`config.mk`:
```
export PLATFORM = asap7
export DESIGN_NAME = oam_dma
export DESIGN_NICKNAME = d
export VERILOG_FILES = /design/src/rtl/oam_dma.sv
export SDC_FILE = /design/constraint.sdc
export NUM_CORES = 1
export LEC_CHECK = 0
export BUFFER_PORTS_ARGS = -buffer_cell BUFx4_ASAP7_75t_R
export CORE_MARGIN = 1.2
export CORE_UTILIZATION = 54
export CORNER = TC
export CTS_BUF_LIST = BUFx16f_ASAP7_75t_R
export DETAILED_ROUTE_END_ITERATION = 10
export PLACE_DENSITY = 0.82
export SYNTH_ARGS = -nofsm -noshare
export SYNTH_HDL_FRONTEND = slang
export SYNTH_SLANG_ARGS = --single-unit
```
`constraint.sdc`:
```
# times in ps, capacitances in fF
create_clock -name clk -period 430 [get_ports clk]
set_clock_uncertainty 15 [all_clocks]
set_input_delay 86 -clock clk [delete_from_list [all_inputs] [get_ports clk]]
set_output_delay 86 -clock clk [all_outputs]
set_load 0.5 [all_outputs]
```
`src/rtl/oam_dma.sv`:
```
// Sprite attribute DMA: a CPU write to the DMA register copies OAM_BYTES bytes from {src_hi,8'h00} into OAM.
// Latency: one START slot, then one CYCLES_PER_BYTE-clock slot per byte (read at slot clock 0, write at clock 1).
// No backpressure: memory answers in exactly one clock; a retrigger aborts and restarts the copy.
module oam_dma #(
  parameter logic [15:0] DMA_REG_ADDR    = 16'hFF46,
  parameter int          OAM_BYTES       = 160,
  parameter int          CYCLES_PER_BYTE = 4
) (
  input  logic        clk,
  input  logic        reset,
  input  logic [15:0] cpu_addr,
  input  logic [7:0]  cpu_wdata,
  input  logic        cpu_we,
  output logic        reg_hit,
  output logic [7:0]  cpu_rdata,
  output logic        dma_rd,
  output logic [15:0] dma_addr,
  input  logic [7:0]  dma_rdata,
  output logic        oam_we,
  output logic [7:0]  oam_addr,
  output logic [7:0]  oam_wdata,
  output logic        busy,
  output logic        cpu_block
);

  localparam int CW = (CYCLES_PER_BYTE > 2) ? $clog2(CYCLES_PER_BYTE) : 1;
  localparam logic [CW-1:0] SLOT_LAST = CW'(CYCLES_PER_BYTE - 1);
  localparam logic [7:0]    IDX_LAST  = 8'(OAM_BYTES - 1);

  typedef enum logic [1:0] {
    IDLE  = 2'd0,
    START = 2'd1,
    XFER  = 2'd2
  } state_t;

  state_t        state, state_nxt;
  logic [CW-1:0] cnt, cnt_nxt;
  logic [7:0]    idx, idx_nxt;
  logic [7:0]    src_hi;
  logic [7:0]    eff_hi;
  logic          trigger;
  logic          slot_end;

  // Last driven values, so the address/data buses stay put between strobes.
  logic [15:0]   dma_addr_q;
  logic [7:0]    oam_addr_q;
  logic [7:0]    oam_wdata_q;

  assign reg_hit   = (cpu_addr == DMA_REG_ADDR);
  assign cpu_rdata = src_hi;
  assign trigger   = cpu_we && reg_hit;
  assign slot_end  = (cnt == SLOT_LAST);

  // E0..FF is the echo of C0..DF; the register itself keeps the value written.
  assign eff_hi = (src_hi >= 8'hE0) ? (src_hi & 8'hDF) : src_hi;

  assign busy      = (state != IDLE);
  assign cpu_block = (state == XFER);
  assign dma_rd    = (state == XFER) && (cnt == CW'(0));
  assign oam_we    = (state == XFER) && (cnt == CW'(1));

  assign dma_addr  = dma_rd ? {eff_hi, idx} : dma_addr_q;
  assign oam_addr  = oam_we ? idx : oam_addr_q;
  assign oam_wdata = oam_we ? dma_rdata : oam_wdata_q;

  // State, slot counter, byte index and source register.
  always_ff @(posedge clk or posedge reset) begin
    if (reset) begin
      state  <= IDLE;
      cnt    <= '0;
      idx    <= '0;
      src_hi <= '0;
    end else begin
      state <= state_nxt;
      cnt   <= cnt_nxt;
      idx   <= idx_nxt;
      if (trigger) src_hi <= cpu_wdata;
    end
  end

  // Next-state: walk slots, advance idx at each slot end; a trigger overrides everything.
  always_comb begin
    state_nxt = state;
    cnt_nxt   = cnt;
    idx_nxt   = idx;
    case (state)
      START: begin
        if (slot_end) begin
          state_nxt = XFER;
          cnt_nxt   = '0;
        end else begin
          cnt_nxt = cnt + CW'(1);
        end
      end
      XFER: begin
        if (slot_end) begin
          cnt_nxt = '0;
          if (idx == IDX_LAST) begin
            state_nxt = IDLE;
            idx_nxt   = '0;
          end else begin
            idx_nxt = idx + 8'd1;
          end
        end else begin
          cnt_nxt = cnt + CW'(1);
        end
      end
      default: begin
        state_nxt = IDLE;
        cnt_nxt   = '0;
        idx_nxt   = '0;
      end
    endcase
    if (trigger) begin
      state_nxt = START;
      cnt_nxt   = '0;
      idx_nxt   = '0;
    end
  end

  // Capture bus values whenever a strobe is issued.
  always_ff @(posedge clk or posedge reset) begin
    if (reset) begin
      dma_addr_q  <= '0;
      oam_addr_q  <= '0;
      oam_wdata_q <= '0;
    end else begin
      if (dma_rd) dma_addr_q <= dma_addr;
      if (oam_we) begin
        oam_addr_q  <= oam_addr;
        oam_wdata_q <= oam_wdata;
      end
    end
  end

endmodule

```
`asap7_excerpts/config.mk`:
```
# Excerpt of asap7/config.mk
# A value set with ?= is a default, which the design's own settings replace.
export DONT_USE_CELLS          = *x1p*_ASAP7* *xp*_ASAP7*
export DONT_USE_CELLS          += SDF* ICG*
export IO_PLACER_H             ?= M4
export IO_PLACER_V             ?= M5
export PLACE_DENSITY ?= 0.60
export MIN_ROUTING_LAYER       ?= M2
export MIN_CLK_ROUTING_LAYER   ?= M4
export MAX_ROUTING_LAYER       ?= M7
```
`asap7_excerpts/tech.lef`:
```
# Excerpt of asap7/lef/asap7_tech_1x_201209.lef
LAYER M2
  TYPE ROUTING ;
  DIRECTION HORIZONTAL ;
  WIDTH 0.018 ;
  PITCH 0.045 0.036 ;
END M2
LAYER M3
  TYPE ROUTING ;
  DIRECTION VERTICAL ;
  PITCH 0.036 ;
  WIDTH 0.018 ;
END M3
LAYER M4
  TYPE ROUTING ;
  DIRECTION HORIZONTAL ;
  PITCH 0.048 ;
  WIDTH 0.024 ;
END M4
LAYER M5
  TYPE ROUTING ;
  DIRECTION VERTICAL ;
  PITCH 0.048 ;
  WIDTH 0.024 ;
END M5
LAYER M6
  TYPE ROUTING ;
  DIRECTION HORIZONTAL ;
  PITCH 0.064 ;
  WIDTH 0.032 ;
END M6
LAYER M7
  TYPE ROUTING ;
  DIRECTION VERTICAL ;
  PITCH 0.064 ;
  WIDTH 0.032 ;
  TYPE ROUTING ;
  DIRECTION VERTICAL ;
END M7
# Excerpt of asap7/lef/asap7sc7p5t_28_R_1x_220121a.lef
SITE asap7sc7p5t
  CLASS CORE ;
  SIZE 0.054 BY 0.270 ;
END asap7sc7p5t
```
`asap7_excerpts/setRC.tcl`:
```
# Excerpt of asap7/setRC.tcl
# kohm/um and fF/um, for estimates until the routed wires are extracted.
set_layer_rc -layer M2 -resistance 4.62311E-02 -capacitance 1.84542E-01
set_layer_rc -layer M3 -resistance 3.63251E-02 -capacitance 1.53955E-01
set_layer_rc -layer M4 -resistance 2.03083E-02 -capacitance 1.89434E-01
set_layer_rc -layer M5 -resistance 1.93005E-02 -capacitance 1.71593E-01
set_layer_rc -layer M6 -resistance 1.18619E-02 -capacitance 1.76146E-01
set_layer_rc -layer M7 -resistance 1.25311E-02 -capacitance 1.47030E-01
set_wire_rc -signal -resistance 3.23151E-02 -capacitance 1.73323E-01
set_wire_rc -clock -resistance 5.13971E-02 -capacitance 1.44549E-01
```
`asap7_excerpts/cells.lib`:
```
/* Excerpt of the cell library that the flow read, with its values unchanged. Cells: for some kinds
   of gate, the type with the most instances after synthesis (run 1). Some cells of the worst setup
   path after layout (run 1) are included. Some of that path's arcs have their delay table, with
   only the index points near the path's slews and loads. Of an arc's conditions, only those that
   set its delay on the path are kept. Further tables are examples, with their first few index
   points only. All files have the units and conditions of the first. Everything else is left out.
   */
/* asap7/lib/NLDM/asap7sc7p5t_AO_RVT_TT_nldm_211120.lib.gz */
library (asap7sc7p5t_AO_RVT_TT_nldm_211120) {
  delay_model : table_lookup;
  capacitive_load_unit (1,ff);
  leakage_power_unit : "1pW";
  time_unit : "1ps";
  voltage_unit : "1V";
  nom_temperature : 25;
  nom_voltage : 0.7;
  operating_conditions (PVT_0P7V_25C) {
    process : 1;
    temperature : 25;
    voltage : 0.7;
  }
  cell (AO21x1_ASAP7_75t_R) {
    area : 0.08748;
    leakage_power () {
      value : 121.333;
    }
    pin (Y) {
      direction : output;
      function : "(A1 * A2) + (B)";
    }
    pin (A1) {
      direction : input;
      capacitance : 0.556025;
    }
    pin (A2) {
      direction : input;
      capacitance : 0.57002;
    }
    pin (B) {
      direction : input;
      capacitance : 0.570737;
    }
  }
}
/* asap7/lib/NLDM/asap7sc7p5t_INVBUF_RVT_TT_nldm_220122.lib.gz */
library (asap7sc7p5t_INVBUF_RVT_TT_nldm_211120) {
  lu_table_template (delay_template_7x7_x1) {
    variable_1 : input_net_transition;
    variable_2 : total_output_net_capacitance;
  }
  cell (BUFx4_ASAP7_75t_R) {
    area : 0.10206;
    pin (Y) {
      direction : output;
      function : "A";
      timing () {
        related_pin : "A";
        timing_sense : positive_unate;
        timing_type : combinational;
        cell_rise (delay_template_7x7_x1) {
          index_1 ("10, 20");
          index_2 ("2.88, 5.76, 11.52");
          values ( \
            "25.4088, 29.4016, 35.8348", \
            "28.9771, 32.7854, 39.2986" \
          );
        }
      }
    }
    pin (A) {
      direction : input;
      capacitance : 0.538751;
    }
  }
  cell (INVx1_ASAP7_75t_R) {
    area : 0.04374;
    leakage_power () {
      value : 51.1588;
    }
    pin (Y) {
      direction : output;
      function : "!A";
    }
    pin (A) {
      direction : input;
      capacitance : 0.619928;
    }
  }
}
/* asap7/lib/NLDM/asap7sc7p5t_OA_RVT_TT_nldm_211120.lib.gz */
library (asap7sc7p5t_OA_RVT_TT_nldm_211120) {
  lu_table_template (delay_template_7x7_x1) {
    variable_1 : input_net_transition;
    variable_2 : total_output_net_capacitance;
  }
  power_lut_template (power_template_7x7_x1) {
    variable_1 : input_transition_time;
    variable_2 : total_output_net_capacitance;
  }
  cell (OA21x2_ASAP7_75t_R) {
    area : 0.10206;
    leakage_power () {
      value : 177.822;
    }
    pin (Y) {
      direction : output;
      function : "(A1 * B) + (A2 * B)";
      timing () {
        related_pin : "B";
        timing_sense : positive_unate;
        timing_type : combinational;
        when : "(A1 * !A2)";
        cell_rise (delay_template_7x7_x1) {
          index_1 ("20, 40");
          index_2 ("1.44, 2.88, 5.76");
          values ( \
            "25.2324, 28.9025, 35.2839", \
            "29.2952, 33.0099, 39.4472" \
          );
        }
      }
      internal_power () {
        related_pin : "B";
        when : "(!A1 * A2)";
        rise_power (power_template_7x7_x1) {
          index_1 ("5, 10");
          index_2 ("1.44, 2.88, 5.76");
          values ( \
            "0.171632, 0.179926, 0.188341", \
            "0.167973, 0.176017, 0.184647" \
          );
        }
      }
    }
    pin (A1) {
      direction : input;
      capacitance : 0.554684;
    }
    pin (A2) {
      direction : input;
      capacitance : 0.584891;
    }
    pin (B) {
      direction : input;
      capacitance : 0.572654;
    }
  }
}
/* asap7/lib/NLDM/asap7sc7p5t_SEQ_RVT_TT_nldm_220123.lib */
library (asap7sc7p5t_SEQ_RVT_TT_nldm_220123) {
  power_lut_template (passive_power_template_7x1) {
    variable_1 : input_transition_time;
  }
  cell (DFFASRHQNx1_ASAP7_75t_R) {
    area : 0.37908;
    leakage_power () {
      value : 288.555;
    }
    pin (QN) {
      direction : output;
      function : "IQN";
    }
    pin (CLK) {
      direction : input;
      capacitance : 0.462899;
      internal_power () {
        when : "(!D * !RESETN * !SETN * !QN)";
        rise_power (passive_power_template_7x1) {
          index_1 ("5, 10, 20");
          values ( \
            "0.267014, 0.264108, 0.259228" \
          );
        }
      }
    }
    pin (D) {
      direction : input;
      capacitance : 0.561679;
    }
    pin (RESETN) {
      direction : input;
      capacitance : 0.73979;
    }
    pin (SETN) {
      direction : input;
      capacitance : 1.07945;
    }
    ff (IQN,IQNN) {
      clear : "!SETN";
      clocked_on : "CLK";
      next_state : "!D";
      preset : "!RESETN";
    }
  }
}
/* asap7/lib/NLDM/asap7sc7p5t_SIMPLE_RVT_TT_nldm_211120.lib.gz */
library (asap7sc7p5t_SIMPLE_RVT_TT_nldm_211120) {
  lu_table_template (delay_template_7x7_x1) {
    variable_1 : input_net_transition;
    variable_2 : total_output_net_capacitance;
  }
  cell (NAND2x1_ASAP7_75t_R) {
    area : 0.08748;
    leakage_power () {
      value : 91.2355;
    }
    pin (Y) {
      direction : output;
      function : "(!A) + (!B)";
      timing () {
        related_pin : "B";
        timing_sense : negative_unate;
        timing_type : combinational;
        cell_rise (delay_template_7x7_x1) {
          index_1 ("20, 40, 80, 160");
          index_2 ("0.72, 1.44");
          values ( \
            "13.3084, 16.7799", \
            "17.7759, 22.5123", \
            "24.1527, 30.6965", \
            "33.4962, 42.2914" \
          );
        }
      }
    }
    pin (A) {
      direction : input;
      capacitance : 0.990183;
    }
    pin (B) {
      direction : input;
      capacitance : 0.990331;
    }
  }
  cell (OR3x1_ASAP7_75t_R) {
    area : 0.08748;
    pin (Y) {
      direction : output;
      function : "(A) + (B) + (C)";
      timing () {
        related_pin : "C";
        timing_sense : positive_unate;
        timing_type : combinational;
        cell_fall (delay_template_7x7_x1) {
          index_1 ("20, 40, 80");
          index_2 ("1.44, 2.88");
          values ( \
            "34.7543, 40.6799", \
            "38.4776, 44.4442", \
            "43.9123, 50.0861" \
          );
        }
      }
    }
    pin (A) {
      direction : input;
      capacitance : 0.591509;
    }
    pin (B) {
      direction : input;
      capacitance : 0.553062;
    }
    pin (C) {
      direction : input;
      capacitance : 0.553348;
    }
  }
}
```
# --- The excerpt's cells in the synthesized netlist (run 1) ---
synth_cell_usage:
  columns: ["lib_cell", "n", "area_um2"]
  rows:
  - ["DFFASRHQNx1", 52, 19.712]
  - ["OA21x2", 47, 4.797]
  - ["NAND2x1", 33, 2.887]
  - ["INVx1", 27, 1.181]
  - ["AO21x1", 22, 1.925]
  - ["OR3x1", 5, 0.437]
  - ["types not in the excerpt (20)", 85, 8.384]
  - ["total", 271, 39.322]

# --- Cell delays on the worst setup path of the routed design (run 1) ---
# Extracted parasitics: loads include the wires, and delays are computed at the effective capacitance, not at the whole load.
layout_launch:
  path_kind: "register to output"
  launch_clock_arrival_ps: 40.6
layout_path_arcs:
  columns: ["lib_cell", "pins", "edge_in_out", "wire_delay_in_ps", "input_slew_ps", "fanout", "output_load_fF", "arc_delay_ps", "t_out_ps"]
  rows:
  - ["DFFASRHQNx1", "CLK to QN", "rise to fall", 0.0, 12.2, 2, 2.52, 67.2, 107.8]
  - ["INVx2", "A to Y", "fall to rise", 0.3, 36.1, 3, 2.83, 18.8, 127.0]
  - ["NAND2x1", "B to Y", "rise to fall", 0.1, 21.7, 6, 4.34, 22.3, 149.4]
  - ["OR3x1", "C to Y", "fall to fall", 0.3, 35.8, 2, 2.62, 42.5, 192.1]
  - ["BUFx6f", "A to Y", "fall to fall", 0.2, 25.4, 44, 37.06, 38.8, 231.1]
  - ["NAND2x1", "B to Y", "fall to rise", 9.1, 59.4, 2, 1.34, 25.7, 265.9]
  - ["OA21x2", "B to Y", "rise to rise", 0.1, 27.5, 1, 0.63, 24.7, 290.6]
  - ["BUFx4", "A to Y", "rise to rise", 0.1, 10.4, 1, 0.65, 22.5, 313.1]
layout_path_end:
  arrival_time_ps: 313.2
  required_ps: 329.0
  path_slack_ps: 15.8

==> flow_summary_export.csv, run 1 <==
group,metric,value,unit
status,status,"finished, final reports clean",
layout,areaGrowthSynthToFinish,33.5,%
hold_path,min_from,"dma_addr_q[2]",
logic_synthesis,yosys.area.top_type_share,50.1,%
routing,wl_m2,273,µm
global_routing,grt_pass1_wl,1250,µm
clocking,cts_buffer_depth,2,
routing,wirelength,742,µm
logic_synthesis,ys_seq_elements,52,
power_and_ir_drop,p_per_area,8060,nW/µm²
clocking,cts_tree,"built",
routing,highest_layer,"M5",
logic_synthesis,synth_top_cells_by_count,"DFFASRHQNx1, OA21x2, NAND2x1, INVx1, AO21x1",
logic_synthesis,yosys.area.top_type,"DFFASRHQNx1",
sta,min_period,414,ps
sta,rsz0062_at_grt,"no",
sta,tns,0,ps
clocking,holdBufCountCts,0,
power_and_ir_drop,total_power,0.423,mW
clocking,cts_sinks,52,
placement,gp_congestion,0.534,
layout,nNetsFinal,433,
logic_synthesis,synthDistinctLibCells,26,
logic_synthesis,synth.yosys.warnings,1,
clocking,clk_pin_slew,12,ps
worst_setup_path,worst-path-max-fanout,44,
worst_setup_path,startpoint,"state[1]",
global_routing,grt_pass1_vias,2760,
die,die_height,10.9,µm
global_routing,grt_usage,7.74,%
logic_synthesis,syn_avg_cell_area,0.145,µm²
routing,first_pass_iters,2,
sta,max_freq,2410,MHz
global_routing,grt_start_max_net_pins,53,
clocking,post_cts_resized,0,
die,initial_core_util,55.4,%
sta,hold_viol,0,
die,io_pins,80,
layout,diodes,0,
logic_synthesis,syn-cell-area,39.3,µm²
clocking,clock_latency,42,ps
logic_synthesis,synthFlopType,"DFFASRHQNx1",
worst_setup_path,critPathKind,"flop to output port",
logic_synthesis,async_flop_share,100,%
clocking,cts_setup_buffers,0,
worst_setup_path,arrival,313,ps
routing,dr_wl_m3,354,µm
routing,drc,0,
sta,setup_viol,0,
clocking,htree_levels,2,
die,core_area,71.0,µm²
sta,slew_headroom,29.2,%
logic_synthesis,synthCells,271,
die,die-area,120,µm²
sta,maxSlewViolCount,0,
layout,fillers,383,
logic_synthesis,yosysSeqAreaShare,50.1,%
global_routing,overflow,0,
placement,port_buffers,79,
logic_synthesis,yosys-top-cells-area,"DFFASRHQNx1, OA21x2, NAND2x1, AO21x1, AOI21x1",
worst_setup_path,r2r_start,"idx[0]",
worst_setup_path,cp-start-kind,"flop",
logic_synthesis,synth_most_common_cell,"DFFASRHQNx1",
power_and_ir_drop,ir_drop,3.05,mV
routing,routedWlPerCell,1.61,µm
run,drv_cap,0,
sta,timing.final.crit_share,96.3,%
clocking,cts_buffers,5,
worst_setup_path,cp.required,329,ps
hold_path,hp-class,"flop to flop",
layout,final_layout_size_suffix_gt1_share,40.6,%
routing,dr_wl_m4,63,µm
worst_setup_path,endpoint_kind,"output port",
routing,antenna_left,0,
placement,hpwl,579,µm
sta,worstMarginPinSlew,226,ps
routing,viasPerCell,6.20,
clocking,root_buffer,"BUFx16f",
die,num_rows,31,
routing,vias,2856,
power_and_ir_drop,p_leak,48.0,nW
routing,drt-initial-drc-count,43,
die,die_w,10.9,µm
worst_setup_path,reg2reg_slack,134,ps
## cells in the final DEF, fill, tap and decap left out, types with 3 or more instances in the layout
cell type,count
OR4x1,7
AO21x1,22
AND2x2,13
OA211x2,4
INVx2,5
NAND2x1,33
OA21x2,47
INVx1,26
BUFx4,79
BUFx16f,5
TIEHIx1,52
AND3x1,3
AOI21x1,13
OR3x1,5
DFFASRHQNx1,52
OR5x1,4
NOR2x1,13
## final timing paths
kind / end / cells past startpoint
min in group asynchronous: cpu_rdata[2] / 2
min: dma_addr_q[2] / 1
max reg2reg: idx[5] / 5
max in group asynchronous: idx[4] / 2
min reg2reg: dma_addr_q[2] / 1
max: dma_addr[5] / 7
## report_power, final
part	switching (mW)	leakage [nW]	total, mW	internal, mW
Clock	0.0521	2.74	0.135	0.0825
Combinational	0.0451	35.7	0.117	0.0717
Sequential	0.0196	9.59	0.172	0.152
Total	0.117	48.0	0.423	0.306
## area by class of cell
| class | instances | area, µm² | area share (%) |
|---|---|---|---|
| Multi-Input combinational cell | 175 | 17.1 | 32.7 |
| Timing Repair Buffer | 82 | 8.38 | 16.0 |
| Clock inverter | 3 | 0.190 | 0.361 |
| Sequential cell | 52 | 19.7 | 37.5 |
| Tie cell | 52 | 2.27 | 4.33 |
| Clock buffer | 5 | 1.60 | 3.05 |
| Inverter | 30 | 1.39 | 2.64 |
| Tap cell | 62 | 1.81 | 3.44 |
## logic make-up after synthesis
group	synth area share, %
compound gates	23.7
simple gates	19.1
flops	50.1
buf+inv	6.15
xor+xnor	0.816
other cells	0.111
## routing by layer
metal	vias to the layer above	GRT usage [%]
M1	1109	-
M2	1512	17.3
M3	172	14.4
M4	63	2.71
M5	0	3.73
M6	0	0
M7	-	0
## worst max-delay path, cell delays in order, from the launching register on
cell and delay [ps]:
DFFASRHQNx1 67, INVx2 19, NAND2x1 22, OR3x1 42, BUFx6f 39, NAND2x1 26, OA21x2 25, BUFx4 22
## flip-flops by register name, summed over array words and instances (netlist names)
signal	cells
dma_addr_q	16
cpu_rdata	8
idx	8
oam_addr_q	8
oam_wdata_q	8
cnt	2
state	2
## stage by stage
stage               cells  hold slack [ps]  util [%]  setup slack [ps]  instance area, µm²
floorplan             322             43.9         -              87.8                41.6
global placement      453             45.4      71.4              57.1                50.7
detailed placement    453             46.0      71.4              50.3                50.7
CTS                   461             45.8      74.0              5.03                52.5
global route          461             46.9      74.0              3.65                52.5
finish                461             45.6      74.0              15.8                52.5
No activity file was read; power rests on OpenSTA's default activity.
==> inputs of run 2 (changes only) <==
--- a/config.mk
+++ b/config.mk
@@ -6,7 +6,6 @@
 export NUM_CORES = 1
 export LEC_CHECK = 0
 export BUFFER_PORTS_ARGS = -buffer_cell BUFx4_ASAP7_75t_R
-export CORE_MARGIN = 1.2
 export CORE_UTILIZATION = 54
 export CORNER = TC
 export CTS_BUF_LIST = BUFx16f_ASAP7_75t_R
==> run 2 against run 1 <==
Global-route usage up 0.75 points. Via count up 2.4%. Core utilization unchanged. Cell count unchanged. Count of clock-buffer cells in the layout stayed put. Flip-flop and latch count is the same. Largest cell class unchanged. Highest routed layer unchanged.
==> flow_summary_export.csv, run 2 (synthesis gave the netlist of run 1 again) <==
group,metric,value,unit
routing,viasPerCell,6.34,
worst_setup_path,arrival,319,ps
sta,worstMarginPinSlew,234,ps
worst_setup_path,r2r_cells,5,
die,initial_core_util,55.4,%
sta,maxSlewViolCount,0,
routing,first_pass_iters,3,
sta,hold_viol,0,
worst_setup_path,critPathKind,"flop to output port",
layout,final_layout_size_suffix_gt1_share,40.6,%
routing,antenna_left,0,
global_routing,grt_usage,8.49,%
layout,nNetsFinal,433,
routing,drt-initial-drc-count,84,
run,drv_cap,0,
layout,areaGrowthSynthToFinish,33.5,%
sta,max_freq,2380,MHz
sta,min_period,420,ps
global_routing,grt_pass1_vias,2716,
die,io_pins,80,
worst_setup_path,cp-start-kind,"flop",
layout,register_area,19.7,µm²
hold_path,hold_path_end,"oam_addr_q[2]",
power_and_ir_drop,p_per_area,8100,nW/µm²
layout,fin_cells,461,
clocking,clock_latency,42,ps
clocking,htree_levels,2,
sta,slew_headroom,27.0,%
global_routing,grt_pass1_wl,1240,µm
clocking,cts_setup_buffers,0,
layout,diodes,0,
global_routing,overflow,0,
layout,final_common_cell,"BUFx4",
worst_setup_path,endpoint_kind,"output port",
placement,dp.cells,453,
clocking,cts_tree,"built",
power_and_ir_drop,ir_drop,3.48,mV
routing,routedWlPerCell,1.63,µm
sta,tns,0,ps
global_routing,grt_start_max_net_pins,53,
die,die-area,111,µm²
routing,drc,0,
clocking,clk_pin_slew,14,ps
clocking,cts_sinks,52,
layout,fillers,373,
clocking,post_cts_resized,0,
worst_setup_path,worst-path-max-fanout,44,
power_and_ir_drop,p_leak,48.0,nW
routing,wirelength,751,µm
placement,hpwl,578,µm
die,num_rows,31,
layout,multi_input_area,17.1,µm²
routing,vias,2925,
clocking,holdBufCountCts,0,
placement,port_buffers,79,
clocking,root_buffer,"BUFx16f",
status,status,"finished, final reports clean",
sta,rsz0062_at_grt,"no",
hold_path,min_from,"oam_addr_q[2]",
worst_setup_path,reg2reg_slack,134,ps
layout,final_cell_mix,"BUFx4, DFFASRHQNx1, TIEHIx1",
clocking,cts_buffer_depth,2,
layout,regMostFlops,"dma_addr_q",
placement,gp_congestion,0.529,
hold_path,whs_path_depth,1,
die,die_w,10.5,µm
die,core_area,71.0,µm²
sta,timing.final.crit_share,97.7,%
sta,setup_viol,0,
layout,largest_reg_flops,16,
clocking,cts_buffers,5,
die,die_height,10.5,µm
worst_setup_path,r2r_start,"idx[0]",
worst_setup_path,cp.required,329,ps
hold_path,hp-class,"flop to flop",
worst_setup_path,r2r_end,"idx[5]",
run 2: cell counts in the layout (fill, tap and decap cells not counted):
No cell type changed its count.
run 2: area by class of cell:
| class | count | area share [%] |
|---|---|---|
| well taps | 62 | 3.44 |
| multi-input cells | 175 | 32.7 |
| clock buffers | 5 | 3.05 |
| inverters | 30 | 2.64 |
| flip-flops and latches | 52 | 37.5 |
| clock inverters | 3 | 0.361 |
| repair buffers | 82 | 16.0 |
| tie cells | 52 | 4.33 |
run 2: per-layer routing:
| layer | part of all wire [%] | wire length, µm | track usage (%) | vias to the layer above |
|---|---|---|---|---|
| M1 | - | - | - | 1109 |
| M2 | 36 | 268 | 19.2 | 1555 |
| M3 | 48 | 359 | 16.1 | 207 |
| M4 | 10 | 76 | 3.20 | 54 |
| M5 | 6.3 | 47 | 3.44 | 0 |
| M6 | 0 | 0 | 0 | 0 |
| M7 | 0 | 0 | 0 | - |
run 2: how the worst max path moves through the flow:
stage,startpoint,end,slack [ps],depth (start not counted)
2_1_floorplan,state[1],oam_wdata[2],88,7
3_3_place_gp,state[1],oam_addr[2],57,7
3_5_place_dp,state[1],oam_wdata[5],53,7
4_1_cts,state[1],oam_wdata[5],8,7
5_1_grt,state[1],dma_addr[5],5,7
6_report,state[1],dma_addr[3],10,7
run 2: worst max-delay path, cell delays in order (launching register included):
cell,delay (ps)
DFFASRHQNx1,67
INVx2,18
NAND2x1,22
OR3x1,42
BUFx6f,36
NAND2x1,30
OA21x2,26
BUFx4,23
run 2: where the power goes:
group          switching (mW)  internal, mW  leakage (nW)
clock                  0.0527        0.0825          2.74
sequential             0.0199         0.152          9.59
combinational          0.0463        0.0717          35.7
run 2: metrics by stage:
step                hold slack [ps]  power (mW)  setup WS [ps]  area [µm²]  util (%)
finish                         45.2       0.425           9.68        52.5      74.0
global route                   47.4       0.438           4.78        52.5      74.0
detailed placement             46.1       0.293           53.3        50.7      71.4
floorplan                      43.9       0.249           87.8        41.6         -
CTS                            45.8       0.426           7.75        52.5      74.0
global placement               45.2       0.291           56.9        50.7      71.4
==> inputs of run 3 (changes only) <==
--- a/config.mk
+++ b/config.mk
@@ -6,6 +6,7 @@
 export NUM_CORES = 1
 export LEC_CHECK = 0
 export BUFFER_PORTS_ARGS = -buffer_cell BUFx4_ASAP7_75t_R
+export CORE_ASPECT_RATIO = 1.4
 export CORE_UTILIZATION = 54
 export CORNER = TC
 export CTS_BUF_LIST = BUFx16f_ASAP7_75t_R
==> run 3 against run 2 <==
Core utilization decreased by 0.43 points. Total power down 1.1%. Cell count is 2.4% higher. Clock power about the same. Sequential share of layout area down 0.20 points. Count of clock-buffer cells in the layout stayed put. Die area increased by 0.45%. Sequential power barely moved. Fmax increased by 1.8%. Critical endpoint is now oam_wdata[7]. Largest power group unchanged.
==> flow_summary_export.csv, run 3 (synthesis gave the netlist of run 1 again) <==
group,metric,value,unit
layout,final_common_cell,"BUFx4",
sta,maxSlewViolCount,0,
clocking,post_cts_resized,0,
power_and_ir_drop,p_per_area,7970,nW/µm²
routing,viasPerCell,6.13,
power_and_ir_drop,power.share.sequential,41.0,%
hold_path,hp-class,"flop to flop",
worst_setup_path,cp.required,329,ps
placement,pre_cts_slack,50.5,ps
clocking,cts_buffers,5,
power_and_ir_drop,switching_share,27.4,%
sta,rsz0062_at_grt,"no",
clocking,cts_tree,"built",
clocking,root_buffer,"BUFx16f",
die,die_height,12.1,µm
global_routing,grt_start_max_net_pins,53,
clocking,holdBufCountCts,0,
worst_setup_path,endpoint_kind,"output port",
layout,final_cell_mix,"BUFx4, DFFASRHQNx1, TIEHIx1",
routing,first_pass_iters,2,
clocking,clock_latency,41,ps
die,initial_core_util,54.8,%
run,drv_cap,0,
placement,gp_congestion,0.530,
power_and_ir_drop,pwr-share-clk,31.3,%
layout,fillers,397,
layout,diodes,0,
sta,tns,0,ps
routing,drc,0,
sta,min_period,413,ps
sta,fin_ws,17.2,ps
clocking,cts_buffer_depth,2,
power_and_ir_drop,comb_power_share,27.8,%
routing,vias,2894,
power_and_ir_drop,internal_power,0.306,mW
layout,areaGrowthSynthToFinish,34.2,%
die,die-area,111,µm²
routing,routedWlPerCell,1.58,µm
clocking,htree_levels,2,
global_routing,overflow,0,
status,status,"finished, final reports clean",
power_and_ir_drop,p_sw,0.115,mW
layout,nNetsFinal,433,
worst_setup_path,worst-path-max-fanout,28,
layout,regMostFlops,"dma_addr_q",
power_and_ir_drop,p_leak,47.9,nW
die,io_pins,80,
sta,setup_viol,0,
routing,drt-initial-drc-count,60,
global_routing,grt_pass1_wl,1260,µm
clocking,clk_pin_slew,12,ps
power_and_ir_drop,ir_drop,2.88,mV
clocking,cts_setup_buffers,0,
die,core_area,71.7,µm²
routing,wirelength,745,µm
worst_setup_path,arrival,312,ps
worst_setup_path,critPathKind,"flop to output port",
placement,hpwl,575,µm
sta,hold_viol,0,
sta,timing.final.crit_share,96.0,%
global_routing,grt_usage,8.47,%
sta,worstMarginPinSlew,236,ps
routing,antenna_left,0,
clocking,cts_sinks,52,
sta,slew_headroom,26.3,%
layout,final_layout_size_suffix_gt1_share,40.5,%
placement,port_buffers,79,
die,die_w,9.21,µm
worst_setup_path,cp-start-kind,"flop",
sta,max_freq,2420,MHz
die,num_rows,37,
global_routing,grt_pass1_vias,2752,
layout,largest_reg_flops,16,
-- run 3: cell types whose count changed in the layout (fill, tap and decap cells not counted) --
cell	change
INVx3	-1
-- run 3: stage by stage --
step           total power [mW]  hold WS, ps  cell area [µm²]  instances  utilization [%]
3_5_place_dp              0.292         45.9             51.0        465             71.1
2_1_floorplan             0.249         43.9             41.6        322                -
3_3_place_gp              0.290         45.6             51.0        465             71.1
5_1_grt                   0.435         48.3             52.8        472             73.6
6_report                  0.421         46.0             52.8        472             73.6
4_1_cts                   0.423         45.7             52.8        472             73.5
-- run 3: power by group through the flow --
stage | combinational [mW] | clock [mW] | sequential [mW]
floorplan | 0.0785 | 0 | 0.170
CTS | 0.117 | 0.133 | 0.172
finish | 0.117 | 0.132 | 0.172
global route | 0.123 | 0.137 | 0.174
global placement | 0.116 | 0 | 0.174
detailed placement | 0.117 | 0 | 0.175
-- run 3: final cells by class --
type	count	area, µm²	share of cell area [%]
sequential	52	19.7	37.3
multi-input combinational	175	17.1	32.5
timing repair buffer	82	8.38	15.9
tie	52	2.27	4.31
tap	74	2.16	4.09
clock buffer	5	1.60	3.04
inverter	30	1.39	2.62
clock inverter	2	0.117	0.221
-- run 3: path summary, 6_finish.rpt --
path / from / slack, ps / to / cells past startpoint
worst max-delay path: state[1] / 17 / oam_wdata[7] / 7
worst min-delay path: dma_addr_q[2] / 46 / dma_addr_q[2] / 1
worst max register to register: idx[0] / 129 / idx[5] / 5
worst min register to register: dma_addr_q[2] / 46 / dma_addr_q[2] / 1
max in group asynchronous: reset / 263 / oam_addr_q[6] / 2
min in group asynchronous: reset / 80 / dma_addr_q[9] / 2
-- run 3: metal layers --
metal	GRT usage [%]	routed length, µm
M3	17.0	375
M5	3.10	30
M7	0	0
M6	0	0
M4	3.91	78
M2	17.7	260
-- run 3: critical path, cell delays in order (launching register included) --
cell and delay (ps):
DFFASRHQNx1 66, INVx2 18, NAND2x1 22, OR3x1 43
INVx3 37, NOR2x1 26, AO21x1 26, BUFx4 25
